### src/rtl/rv32i_control_decoder.sv
// RV32I ID-stage control decoder: combinational 20-bit control word plus an ID/EX register with stall/flush.
// Optional macro CU_STRICT_FUNCT7_EN makes non-canonical funct7 / shift-immediate encodings illegal.
`ifndef CONTROL_SIGNALS_WIDTH
`define CONTROL_SIGNALS_WIDTH 20
`endif

module rv32i_control_decoder #(
  parameter int CTRL_W = `CONTROL_SIGNALS_WIDTH
) (
  input  logic              clk,
  input  logic              rst_n,
  input  logic [31:0]       instruction,
  input  logic              stall,
  input  logic              flush,
  output logic [CTRL_W-1:0] control_signals,
  output logic [CTRL_W-1:0] control_signals_q
);

  localparam logic [6:0] OP_REG = 7'b0110011, OP_IMM = 7'b0010011, OP_LOAD = 7'b0000011;
  localparam logic [6:0] OP_STORE = 7'b0100011, OP_BRANCH = 7'b1100011, OP_JAL = 7'b1101111;
  localparam logic [6:0] OP_JALR = 7'b1100111, OP_LUI = 7'b0110111, OP_AUIPC = 7'b0010111;

  localparam logic [3:0] ALU_ADD = 4'b0000, ALU_SUB = 4'b0001, ALU_SLL = 4'b0010, ALU_SLT = 4'b0011;
  localparam logic [3:0] ALU_SLTU = 4'b0100, ALU_XOR = 4'b0101, ALU_SRL = 4'b0110, ALU_SRA = 4'b0111;
  localparam logic [3:0] ALU_OR = 4'b1000, ALU_AND = 4'b1001, ALU_PASS_B = 4'b1010;

  logic [6:0] w_opcode;
  logic [2:0] w_funct3;
  logic [6:0] w_funct7;
  logic       w_unused_bits;

  assign w_opcode      = instruction[6:0];
  assign w_funct3      = instruction[14:12];
  assign w_funct7      = instruction[31:25];
  assign w_unused_bits = ^instruction[24:7];

  logic       w_illegal, w_jump, w_branch, w_a_pc, w_b_imm, w_reg_write;
  logic [1:0] w_result_sel;
  logic [3:0] w_mem_br_op, w_alu_ctrl;
  logic       w_f7_ok_reg, w_f7_ok_imm;

  // Shared funct3 -> ALU mapping; funct7[5] only matters for ADD/SUB (register form) and SRL/SRA.
  function automatic logic [3:0] alu_from_funct3(input logic [2:0] f3, input logic alt, input logic is_reg);
    case (f3)
      3'b000:  alu_from_funct3 = (alt && is_reg) ? ALU_SUB : ALU_ADD;
      3'b001:  alu_from_funct3 = ALU_SLL;
      3'b010:  alu_from_funct3 = ALU_SLT;
      3'b011:  alu_from_funct3 = ALU_SLTU;
      3'b100:  alu_from_funct3 = ALU_XOR;
      3'b101:  alu_from_funct3 = alt ? ALU_SRA : ALU_SRL;
      3'b110:  alu_from_funct3 = ALU_OR;
      default: alu_from_funct3 = ALU_AND;
    endcase
  endfunction

`ifdef CU_STRICT_FUNCT7_EN
  assign w_f7_ok_reg = (w_funct7 == 7'b0000000) ||
                       ((w_funct7 == 7'b0100000) && ((w_funct3 == 3'b000) || (w_funct3 == 3'b101)));
  assign w_f7_ok_imm = (w_funct3 == 3'b001) ? (w_funct7 == 7'b0000000) :
                       (w_funct3 == 3'b101) ? ((w_funct7 == 7'b0000000) || (w_funct7 == 7'b0100000)) :
                       1'b1;
`else
  assign w_f7_ok_reg = 1'b1;
  assign w_f7_ok_imm = 1'b1;
`endif

  always_comb begin
    w_illegal    = 1'b0;
    w_jump       = 1'b0;
    w_branch     = 1'b0;
    w_a_pc       = 1'b0;
    w_b_imm      = 1'b0;
    w_reg_write  = 1'b0;
    w_result_sel = 2'b00;
    w_mem_br_op  = 4'b0000;
    w_alu_ctrl   = ALU_ADD;
    case (w_opcode)
      OP_REG: begin
        w_reg_write = 1'b1;
        w_alu_ctrl  = alu_from_funct3(w_funct3, w_funct7[5], 1'b1);
        w_illegal   = !w_f7_ok_reg;
      end
      OP_IMM: begin
        w_reg_write = 1'b1;
        w_b_imm     = 1'b1;
        w_alu_ctrl  = alu_from_funct3(w_funct3, w_funct7[5], 1'b0);
        w_illegal   = !w_f7_ok_imm;
      end
      OP_LOAD: begin
        w_reg_write  = 1'b1;
        w_result_sel = 2'b01;
        w_b_imm      = 1'b1;
        case (w_funct3)
          3'b000:  w_mem_br_op = 4'b0010;
          3'b001:  w_mem_br_op = 4'b0100;
          3'b010:  w_mem_br_op = 4'b0011;
          3'b100:  w_mem_br_op = 4'b1001;
          3'b101:  w_mem_br_op = 4'b1101;
          default: w_illegal   = 1'b1;
        endcase
      end
      OP_STORE: begin
        w_b_imm = 1'b1;
        case (w_funct3)
          3'b000:  w_mem_br_op = 4'b1010;
          3'b001:  w_mem_br_op = 4'b1011;
          3'b010:  w_mem_br_op = 4'b1100;
          default: w_illegal   = 1'b1;
        endcase
      end
      OP_BRANCH: begin
        w_branch = 1'b1;
        case (w_funct3)
          3'b000:  w_mem_br_op = 4'b0001;
          3'b001:  w_mem_br_op = 4'b0101;
          3'b100:  w_mem_br_op = 4'b0110;
          3'b101:  w_mem_br_op = 4'b0111;
          3'b110:  w_mem_br_op = 4'b1110;
          3'b111:  w_mem_br_op = 4'b1111;
          default: w_illegal   = 1'b1;
        endcase
      end
      OP_JAL, OP_JALR: begin
        w_reg_write  = 1'b1;
        w_jump       = 1'b1;
        w_result_sel = 2'b11;
        // JALR adds rs1+imm in the ALU; JAL forms PC+imm in the branch adder.
        w_b_imm      = (w_opcode == OP_JALR);
        w_illegal    = (w_opcode == OP_JALR) && (w_funct3 != 3'b000);
      end
      OP_LUI: begin
        w_reg_write = 1'b1;
        w_b_imm     = 1'b1;
        w_alu_ctrl  = ALU_PASS_B;
      end
      OP_AUIPC: begin
        w_reg_write = 1'b1;
        w_a_pc      = 1'b1;
        w_b_imm     = 1'b1;
      end
      default: w_illegal = 1'b1;
    endcase
  end

  assign control_signals = w_illegal ? {1'b1, {(CTRL_W-1){1'b0}}} :
                           {1'b0, w_result_sel[1], w_jump, w_branch, w_mem_br_op, w_a_pc, w_b_imm,
                            4'b0000, w_alu_ctrl, w_result_sel[0], w_reg_write};

  logic [CTRL_W-1:0] r_ctrl_q;

  always_ff @(posedge clk) begin
    if (!rst_n)      r_ctrl_q <= '0;
    else if (flush)  r_ctrl_q <= '0;
    else if (!stall) r_ctrl_q <= control_signals;
  end

  assign control_signals_q = r_ctrl_q;

endmodule

### config.mk
export PLATFORM = asap7
export DESIGN_NAME = rv32i_control_decoder
export DESIGN_NICKNAME = d
export VERILOG_FILES = /design/src/rtl/rv32i_control_decoder.sv
export SDC_FILE = /design/constraint.sdc
export NUM_CORES = 1
export LEC_CHECK = 0
export ABC_AREA = 0
export BUFFER_PORTS_ARGS = -buffer_cell BUFx4_ASAP7_75t_R
export CORE_UTILIZATION = 50
export CORNER = BC
export CTS_CLUSTER_DIAMETER = 10
export DETAILED_ROUTE_END_ITERATION = 12
export GPL_TIMING_DRIVEN = 0
export PLACE_DENSITY = 0.95
export SYNTH_ARGS = -nofsm -noshare
export SYNTH_HDL_FRONTEND = slang
export SYNTH_SLANG_ARGS = --single-unit
### constraint.sdc
# times in ps, capacitances in fF
create_clock -name clk -period 270 [get_ports clk]
set_input_delay 13.5 -clock clk [delete_from_list [all_inputs] [get_ports clk]]
set_output_delay 13.5 -clock clk [all_outputs]
set_load 1 [all_outputs]
# Word-level counts from Yosys, hierarchy flattened
# Index checks and enable logic that the tools add are counted.
# word_totals
elab_cells,49
register_bits,20
input_bits,36
# classes
muxes,20
n_reduce_logical,11
eq_ne,16
bitwise_logic,1
# ops
operator,n
$pmux 4 s7,2
$pmux 4 s3,3
$pmux 4 s6,1
$eq 7x6->1 const B,3
$eq 7x7->1 const B,3
$mux 20,1
$pmux 4 s5,1
$eq 7x5->1 const B,2
$eq 3x3->1 const B,4
$reduce_or 5->1,2
$mux 1,9
$eq 7x2->1 const B,1
$reduce_or 7->1,1
$eq 3x2->1 const B,2
$reduce_or 6->1,1
$pmux 1 s5,1
$pmux 2 s2,1
$reduce_or 2->1,2
$reduce_or 4->1,1
$eq 3x1->1 const B,1
$logic_not 3->1,1
$reduce_bool 3->1,1
$reduce_or 3->1,1
$pmux 1 s2,1
2 further kinds,2

# Logic depth before layout (Yosys ltp)
# Gate-level depths: netlist of the first run.
# logic_depth
ltp_word,5
ltp_mapped,7
mapped_depth_nobuf,5

# Worst setup path before layout of the first run
# Ideal clock, no wire load.
# synth_path
kind,input -> output
from,input port instruction[6]
to,output port control_signals[18]
path_slack_ps,107.5
cell_stages,7
t_arrival_ps,149.0
path_buffers,2
t_required_ps,256.5
cell_sequence,BUFx6f > INVx2 > AND5x1 > AND2x2 > NOR2x1 > AND2x2 > BUFx2
# synth_via
elab_chain_cells,4
# synth_rtl
item,line_no,rtl
from (decl),12,"input logic [31:0] instruction,"
"$eq 7x5->1, or another cell as far along",77,case (w_opcode)
"$reduce_or 4->1 (no line), or another cell as far along",-,
$pmux 1 s5 or $pmux 2 s2 (tied branches),77,
$mux 20 (*),145,"assign control_signals = w_illegal ? {1'b1, {(CTRL_W-1){1'b0}}} :"
to (decl),15,"output logic [CTRL_W-1:0] control_signals,"
# Mark *: on every way between the ends. The rest lies on a longest branch, timed or not.

# Worst setup path after layout of the first run
# layout_path
from,input port instruction[2]
to,output port control_signals[18]
# Same word-level chain as after synthesis.

==> results of run 1 <==
-- where the power goes --
group | leakage (nW) | internal [mW] | switching [mW] | total, mW
clock network | 0.359 | 0.0399 | 0.0277 | 0.0676
registers | 2.47 | 0.0847 | 0.000856 | 0.0856
logic | 14.5 | 0.0262 | 0.0245 | 0.0507
total | 17.3 | 0.151 | 0.0530 | 0.204
-- logic make-up after synthesis --
kind of cell	after synthesis	share of synthesized area [%]
other	1	0.247
AND/OR/NAND/NOR	66	33.8
flip-flops	15	24.7
buffers and inverters	47	16.2
AO/OA/AOI/OAI	38	25.1
-- synthesized netlist by cell type, types with 2 or more instances --
cell type,n
AND3x1,15
AO31x2,2
AND5x1,3
AND2x2,26
AO32x1,8
AND4x1,3
BUFx2,18
INVx1,25
BUFx6f,2
OA211x2,9
NOR2x1,4
NAND2x1,9
OR3x1,2
DFFHQNx1,15
OA21x2,7
AO21x1,9
-- routing by layer --
metal  track usage, %  wire (microns)  up-vias
M1                  -               -      659
M2               15.6             116      772
M3               14.3             167      116
M4               2.32              49       31
M5               3.75              26        0
M6                  0               0        0
M7                  0               0        -
-- worst min path at each step --
| stage | from | end | slack (ps) | depth (start not counted) |
|---|---|---|---|---|
| after detailed placement | control_signals_q[10] | control_signals_q[10] | 50 | 3 |
| after global routing | rst_n | control_signals_q[16] | 18 | 3 |
| after CTS | rst_n | control_signals_q[18] | 18 | 3 |
| after floorplan | rst_n | control_signals_q[16] | 33 | 2 |
| after global placement | control_signals_q[10] | control_signals_q[10] | 50 | 3 |
| final | rst_n | control_signals_q[18] | 18 | 3 |
-- area by class of cell --
type / count / area, sq um
fill: 178 / 9.21
multi-input combinational: 104 / 10.4
buffer: 21 / 1.71
clock buffer: 4 / 0.452
inverter: 26 / 1.15
timing repair buffer: 44 / 4.49
tap: 42 / 1.22
sequential: 15 / 4.37
tie: 8 / 0.350
-- critical path: cells and delay by family --
family,cells,cell delay (ps)
simple gates,4,107
buf+inv,3,48
compound gates,1,23
-- cell usage in the layout (no fill, tap or decap), types with 9 or more instances in the layout --
cell type,Yosys,routed
DFFHQNx1,15,15
BUFx2,18,21
OA211x2,9,9
AO21x1,9,9
INVx1,25,25
BUFx4,1,45
NAND2x1,9,9
AND2x2,26,26
AND3x1,15,15
-- per-stage QoR --
stage | hold slack [ps] | std cells | cell area (sq um)
after global routing | 17.5 | 264 | 24.2
after CTS | 17.7 | 264 | 24.2
after floorplan | 33.5 | 174 | 18.0
final | 17.6 | 264 | 24.2
after detailed placement | 50.0 | 260 | 23.7
after global placement | 50.3 | 260 | 23.7
==> out/results.tsv, run 1 <==
metric	value	unit
RSZ-0062 raised after global routing	false	
CP max stage cell	AND5x1	
critical-path cell list	BUFx4 > AND3x1 > AND5x1 > AO32x1 > NOR2x1 > AND2x2 > BUFx2 > BUFx4	
Worst setup SP type	input pin	
Post-CTS Resized	0	
Final period util	76.5	%
routed len/inst	1.36	microns
Slew headroom	84.4	%
CTS Hold Bufs	0	
All-Layer GR Usage	7.33	%
vias in the first global route	1492	
DRT iter0 DRCs	34	
Largest stage delay, worst path	31	ps
CTS tree	done	
total CTS buffers	3	
Seq/Total Area, Yosys	24.7	%
r2r endpoint	control_signals_q[11]	
Place WS	64.6	ps
row cnt	21	
max reg flops	15	
min Tclk post-route	207	ps
drt total wl	360	microns
P_leak	17.3	nW
clk slew on worst S/H paths	19	ps
Fin. Hold Viols	0	
synthesized instance count	167	
Area Growth Syn to Fin	36.6	%
postcts setup bufs	0	
Data required, critical path	257	ps
# diodes	0	
Core Region	33.4	sq um
final worst setup slack	63.5	ps
setup TNS	0	ps
CTS Root Buffer Type	BUFx2	
syn avg cell area	0.106	sq um
Setup crit start	instruction[2]	
Post-DRT Antenna Nets	0	
register bit total from synthesis	15	
worst min path class	input pin to flop	
WS Path Type	input pin to primary output	
Crit Reg-Reg Startpoint	control_signals_q[11]	
Worst Max-Slew Pin Slew	50.0	ps
count of final setup violators	0	
Core Util, Final	72.4	%
die area	63.2	sq um
via/cell ratio	5.98	
cell mode on critical path	BUFx4	
CTS H-Tree Depth	1	
first-pass GRT wire length	600	microns
Crit path arrival time	193	ps
clk buf depth	2	
Final #Nets	259	
outcome	complete, no violations	
reg2reg setup slack	178	ps
global placer's final weighted congestion	0.477	
Initial Util	53.0	%
library cells used by synthesis	26	
DRC	0	
Max Fclk	4.84	GHz
total power draw	0.204	mW
Die Y-Extent	7.95	microns
Max FO, Critical Path	10	
Async SR Flop Fraction	0	%
share of cells above drive strength 1	52.7	%
top_reg_cell synth	DFFHQNx1	
max-cap violation count	0	
via count	1578	
Synth warnings	1	
synthesized area	17.7	sq um
PD cells	8440	nW/um^2
CP endpoint	control_signals[18]	
maximum vdd drop	0.00703	V
Sink Count	15	
I/O Buffers	44	
largest net degree at the start of global routing	11	
die width	7.95	microns
DR pass1 iterations	3	
R2R depth	4	
dpl hpwl	308	microns
gr ovfl total	0	
Final Max Tran Viols	0	
Synth area leader	DFFHQNx1	
Clock Skews	0	ps
crit path capture type	primary output	
Clock Latency Late Sink	31	ps
synth top area cells	DFFHQNx1 (25%), AND2x2 (13%), AND3x1 (7.4%)	
# IOs	76	
Yosys top cell area share	24.7	%
No activity file was read; power rests on OpenSTA's default activity.
==> run 2: changes to the inputs <==
- ABC_AREA: 0 -> 1
- CORE_UTILIZATION: 50 -> 49
- PLACE_DENSITY: 0.95 -> 0.91
- clock period: 270 -> 200 ps (I/O delays scaled with it)
==> run 2 against run 1 <==
Compared with the run above:
- synthesized cell count is 20% higher
- count of clock-buffer cells in the layout unchanged
- clock power decreased by 7.8%
- highest routed layer unchanged
- largest cell class unchanged
- global-route usage decreased by 0.79 points
==> out/results.tsv, run 2 <==
metric	value	unit	change
All-Layer GR Usage	6.54	%	was 7.33%
RSZ-0062 raised after global routing	false		unchanged
die area	73.8	sq um	was 63.2 sq um
P_leak	18.3	nW	was 17.3 nW
crit path capture type	primary output		unchanged
largest net degree at the start of global routing	11		unchanged
gr ovfl total	0		unchanged
Post-DRT Antenna Nets	0		unchanged
CTS H-Tree Depth	1		unchanged
Final Max Tran Viols	0		unchanged
Synth warnings	1		unchanged
DR pass1 iterations	3		unchanged
Sink Count	15		unchanged
Data required, critical path	190	ps	was 257 ps
# diodes	0		unchanged
Max FO, Critical Path	6		was 10
Async SR Flop Fraction	0	%	unchanged
I/O Buffers	40		was 44
Area Growth Syn to Fin	30.1	%	was 36.6%
Synth area leader	DFFHQNx1		unchanged
DRC	0		unchanged
worst min path class	input pin to flop		unchanged
register bit total from synthesis	15		unchanged
outcome	complete, no violations		unchanged
clk slew on worst S/H paths	19	ps	about the same
setup TNS	0	ps	unchanged
Die Y-Extent	8.59	microns	was 7.95 microns
cell with the most instances after synthesis	INVx1		was AND2x2
Largest stage delay, worst path	19	ps	was 31 ps
Core Region	42.3	sq um	was 33.4 sq um
Fin. Hold Viols	0		unchanged
critical-path cell list	BUFx4 > INVx2 > NAND2x2 > NOR2x2 > BUFx3 > NAND3x1 > NAND2x2 > NOR2x2 > AND2x4 > INVx2 > BUFx2 > BUFx4		was BUFx4 > AND3x1 > AND5x1 > AO32x1 > NOR2x1 > AND2x2 > BUFx2 > BUFx4
DRT iter0 DRCs	11		was 34
Worst setup SP type	input pin		unchanged
syn avg cell area	0.106	sq um	about the same
Worst Max-Slew Pin Slew	47.5	ps	was 50.0 ps
Seq/Total Area, Yosys	20.6	%	was 24.7%
Yosys top cell area share	20.6	%	was 24.7%
# IOs	76		unchanged
synth top area cells	DFFHQNx1 (21%), NOR2x1 (9.0%), NAND2x1 (8.2%)		was DFFHQNx1 (25%), AND2x2 (13%), AND3x1 (7.4%)
via/cell ratio	5.32		was 5.98
vias in the first global route	1577		was 1492
commonest non-fill, non-tap cell in the layout	BUFx4		unchanged
clk buf depth	2		unchanged
most frequent cells in the layout	BUFx4 (40), INVx1 (37), NOR2x1 (22)		was BUFx4 (45), AND2x2 (26), INVx1 (25)
count of final setup violators	0		unchanged
CP max stage cell	AND2x4		was AND5x1
share of cells above drive strength 1	43.7	%	was 52.7%
row cnt	24		was 21
Final period util	94.7	%	
Crit path max-delay family	simple AND/OR/NAND/NOR gates		unchanged
Clock Latency Late Sink	31	ps	about the same
routed len/inst	1.24	microns	was 1.36 microns
via count	1608		was 1578
maximum vdd drop	0.00210	V	was 0.00703 V
min Tclk post-route	189	ps	
CTS Root Buffer Type	BUFx2		unchanged
postcts setup bufs	0		unchanged
worst hold path stage count	3		unchanged
Final #Nets	291		was 259
drt total wl	375	microns	was 360 microns
total CTS buffers	3		unchanged
synth cell count leaders	INVx1 (37), NOR2x1 (22), NAND2x1 (20)		was AND2x2 (26), INVx1 (25), BUFx2 (18)
Crit path buffers/inverters	6		was 3
synthesized area	21.3	sq um	was 17.7 sq um
top_reg_cell synth	DFFHQNx1		unchanged
library cells used by synthesis	27		was 26
die width	8.59	microns	was 7.95 microns
Clock Skews	0	ps	unchanged
Post-CTS Resized	0		unchanged
Worst path depth	12		was 8
CTS tree	done		unchanged
Core Util, Final	65.4	%	was 72.4%
PD cells	9550	nW/um^2	was 8440 nW/um^2
Max Fclk	5.28	GHz	
WS Path Type	input pin to primary output		unchanged
first-pass GRT wire length	649	microns	was 600 microns
global placer's final weighted congestion	0.484		was 0.477
R2R depth	3		was 4
dpl hpwl	337	microns	was 308 microns
max-cap violation count	0		unchanged
synthesized instance count	200		was 167
Crit path arrival time	179	ps	was 193 ps
Initial Util	50.2	%	was 53.0%
CTS Hold Bufs	0		unchanged
max reg flops	15		unchanged
Slew headroom	85.2	%	was 84.4%
## run 2: cell count changes after synthesis, moves of 7 or more
cell,previous run,this run
NAND3x1,0,7
INVx1,25,37
NOR2x1,4,22
NAND2x2,0,8
AOI21x1,0,11
OA21x2,7,16
OA211x2,9,1
AO32x1,8,0
AND3x1,15,2
NAND2x1,9,20
AND2x2,26,3
## run 2: kinds of logic after synthesis
family / synth area share (%)
simple gates: 38.2
buf+inv: 18.4
compound gates: 22.6
flops: 20.6
other cells: 0.206
## run 2: path summary, 6_finish.rpt
| kind | startpoint | endpoint | slack (ps) |
|---|---|---|---|
| worst min-delay path | stall | control_signals_q[13] | 3 |
| worst min register to register | control_signals_q[13] | control_signals_q[13] | 45 |
| worst max-delay path | instruction[3] | control_signals[19] | 11 |
| worst max register to register | control_signals_q[18] | control_signals_q[18] | 115 |
## run 2: cell type report
type	count	area, sq um
clock buffers	4	0.292
plain buffers	19	1.63
flip-flops and latches	15	4.37
well taps	48	1.40
inverters	47	2.27
fillers	230	14.7
repair buffers	43	4.40
tie cells	8	0.350
multi-input cells	118	12.9
## run 2: report_power, final
group	total (mW)	internal (mW)	switching, mW
combinational	0.0836	0.0382	0.0455
clock	0.0623	0.0267	0.0356
sequential	0.118	0.117	0.00164
total	0.264	0.181	0.0827
## run 2: metrics by stage
step | cells | worst slack, ps | instance area (sq um) | hold WS, ps | power (mW)
after global placement | 295 | 8.99 | 27.1 | 37.9 | 0.204
after detailed placement | 295 | 7.40 | 27.1 | 38.4 | 0.205
after global routing | 302 | 3.85 | 27.7 | 1.94 | 0.273
after floorplan | 207 | 50.7 | 21.6 | 25.4 | 0.184
final | 302 | 10.6 | 27.7 | 2.75 | 0.264
after CTS | 299 | 7.33 | 27.4 | 2.15 | 0.264
## run 2: per-layer routing
| metal | vias to the layer above | track usage [%] | routed length [microns] |
|---|---|---|---|
| M7 | - | 0 | 0 |
| M1 | 699 | - | - |
| M2 | 799 | 13.6 | 147 |
| M3 | 83 | 13.1 | 175 |
| M5 | 0 | 2.93 | 18 |
| M6 | 0 | 0 | 0 |
| M4 | 27 | 2.03 | 33 |
## run 2: worst min-delay path, cell delays in order
cell	delay (ps)
BUFx2	17
AO21x1	15
AOI21x1	6
==> run 3: changes to the inputs <==
- clock period: 200 -> 215 ps (I/O delays scaled with it)
==> run 3 against run 2 <==
Compared with the run above:
- register-to-register slack better by 15 ps
- count of clock-buffer cells in the layout stayed put
- worst setup slack better by 9.6 ps
- critical endpoint unchanged
- largest cell class unchanged
- highest routed layer unchanged
==> out/results.tsv, run 3 (synthesized netlist as in run 2, its figures left out) <==
metric	value	unit	change
FF/Latch Area	4.37	sq um	unchanged
Clock Skews	0	ps	unchanged
Clock Latency Late Sink	31	ps	about the same
I/O Buffers	40		unchanged
Max Fclk	5.13	GHz	
DRC	0		unchanged
PD cells	8950	nW/um^2	was 9550 nW/um^2
multi-input logic area	12.9	sq um	unchanged
Worst Max-Slew Pin Slew	47.3	ps	was 47.5 ps
largest net degree at the start of global routing	11		unchanged
Place WS	20.9	ps	was 7.40 ps
max reg flops	15		unchanged
worst min path class	input pin to flop		unchanged
setup TNS	0	ps	unchanged
DRT iter0 DRCs	11		unchanged
# diodes	0		unchanged
# IOs	76		unchanged
layout filler cell count	241		was 230
GR Util M2	13.6	%	unchanged
CTS H-Tree Depth	1		unchanged
vias in the first global route	1577		unchanged
Data required, critical path	204	ps	was 190 ps
Sink Count	15		unchanged
row cnt	24		unchanged
Die Y-Extent	8.59	microns	unchanged
critical-path cell list	BUFx4 > INVx2 > NAND2x2 > NOR2x2 > NAND2x1 > NAND2x1 > NOR2x2 > NAND2x2 > AND2x4 > INVx2 > BUFx2 > BUFx4		was BUFx4 > INVx2 > NAND2x2 > NOR2x2 > BUFx3 > NAND3x1 > NAND2x2 > NOR2x2 > AND2x4 > INVx2 > BUFx2 > BUFx4
Worst setup SP type	input pin		unchanged
total power draw	0.245	mW	was 0.264 mW
Post-CTS Resized	0		unchanged
CTS Hold Bufs	0		unchanged
maximum vdd drop	0.00196	V	was 0.00210 V
GR Util M3	13.1	%	unchanged
commonest non-fill, non-tap cell in the layout	BUFx4		unchanged
Area Growth Syn to Fin	28.6	%	was 30.1%
P_leak	17.9	nW	was 18.3 nW
Max FO, Critical Path	9		was 6
Slew headroom	85.2	%	about the same
Core Region	42.3	sq um	unchanged
postcts setup bufs	0		unchanged
r2r endpoint	control_signals_q[18]		unchanged
most frequent cells in the layout	BUFx4 (40), INVx1 (37), NOR2x1 (22)		unchanged
worst hold start	stall		unchanged
via count	1592		was 1608
Initial Util	50.2	%	unchanged
Final period util	90.6	%	
die area	73.8	sq um	unchanged
WS Path Type	input pin to primary output		unchanged
Final #Nets	288		was 291
first-pass GRT wire length	649	microns	unchanged
min Tclk post-route	195	ps	
Crit Reg-Reg Startpoint	control_signals_q[18]		unchanged
CP endpoint	control_signals[19]		unchanged
Final Max Tran Viols	0		unchanged
routed len/inst	1.23	microns	was 1.24 microns
gr busiest metal	M2		unchanged
Setup crit start	instruction[3]		unchanged
max-cap violation count	0		unchanged
CTS tree	done		unchanged
R2R depth	3		unchanged
crit path capture type	primary output		unchanged
die width	8.59	microns	unchanged
clk buf depth	2		unchanged
dpl hpwl	337	microns	unchanged
final worst setup slack	20.2	ps	was 10.6 ps
global placer's final weighted congestion	0.484		unchanged
Core Util, Final	64.6	%	was 65.4%
via/cell ratio	5.32		about the same
All-Layer GR Usage	6.54	%	unchanged
count of final setup violators	0		unchanged
hold_ws	3.48	ps	was 2.75 ps
CP max stage cell	NOR2x2		was AND2x4
GRT M4 Usage	2.03	%	unchanged
CTS Root Buffer Type	BUFx2		unchanged
Crit path arrival time	184	ps	was 179 ps
clk slew on worst S/H paths	19	ps	about the same
Fin. Hold Viols	0		unchanged
outcome	complete, no violations		unchanged
share of cells above drive strength 1	43.0	%	was 43.7%
reg2reg setup slack	130	ps	was 115 ps
gr ovfl total	0		unchanged
DR pass1 iterations	2		was 3
Largest stage delay, worst path	20	ps	was 19 ps
total CTS buffers	3		unchanged
RSZ-0062 raised after global routing	false		unchanged
Post-DRT Antenna Nets	0		unchanged
drt total wl	369	microns	was 375 microns
## run 3: critical path, delay by kind of cell
family                 cells  cell delay (ps)
and+or+nand+nor            7              108
buffers and inverters      5               62
## run 3: stage by stage
stage / area (sq um) / cells
after floorplan: 21.6 / 207
after global placement: 27.1 / 295
after detailed placement: 27.1 / 295
after CTS: 27.4 / 299
after global routing: 27.4 / 299
final: 27.4 / 299
## run 3: cell type report
| cell class | count | area share, % |
|---|---|---|
| flip-flops and latches | 15 | 16.0 |
| multi-input cells | 118 | 47.3 |
| plain buffers | 19 | 5.97 |
| clock buffers | 4 | 1.07 |
| inverters | 47 | 8.32 |
| tie cells | 8 | 1.28 |
| well taps | 48 | 5.12 |
| repair buffers | 40 | 14.9 |
## run 3: how the worst min path moves through the flow
| stage | cells past startpoint | end | slack (ps) |
|---|---|---|---|
| final | 3 | control_signals_q[13] | 3 |
| after global routing | 3 | control_signals_q[19] | 3 |
| after CTS | 3 | control_signals_q[19] | 3 |
| after detailed placement | 3 | control_signals_q[19] | 39 |
| after global placement | 3 | control_signals_q[19] | 39 |
| after floorplan | 3 | control_signals_q[15] | 26 |
## run 3: power by group
group | total (mW) | switching (mW) | internal [mW]
Clock | 0.0580 | 0.0332 | 0.0248
Combinational | 0.0767 | 0.0421 | 0.0347
Sequential | 0.110 | 0.00153 | 0.108
## run 3: metal layers
metal	vias to the layer above	routed length, microns
M1	693	-
M2	796	146
M3	76	175
M4	27	28
M5	0	18
M6	0	0
M7	-	0
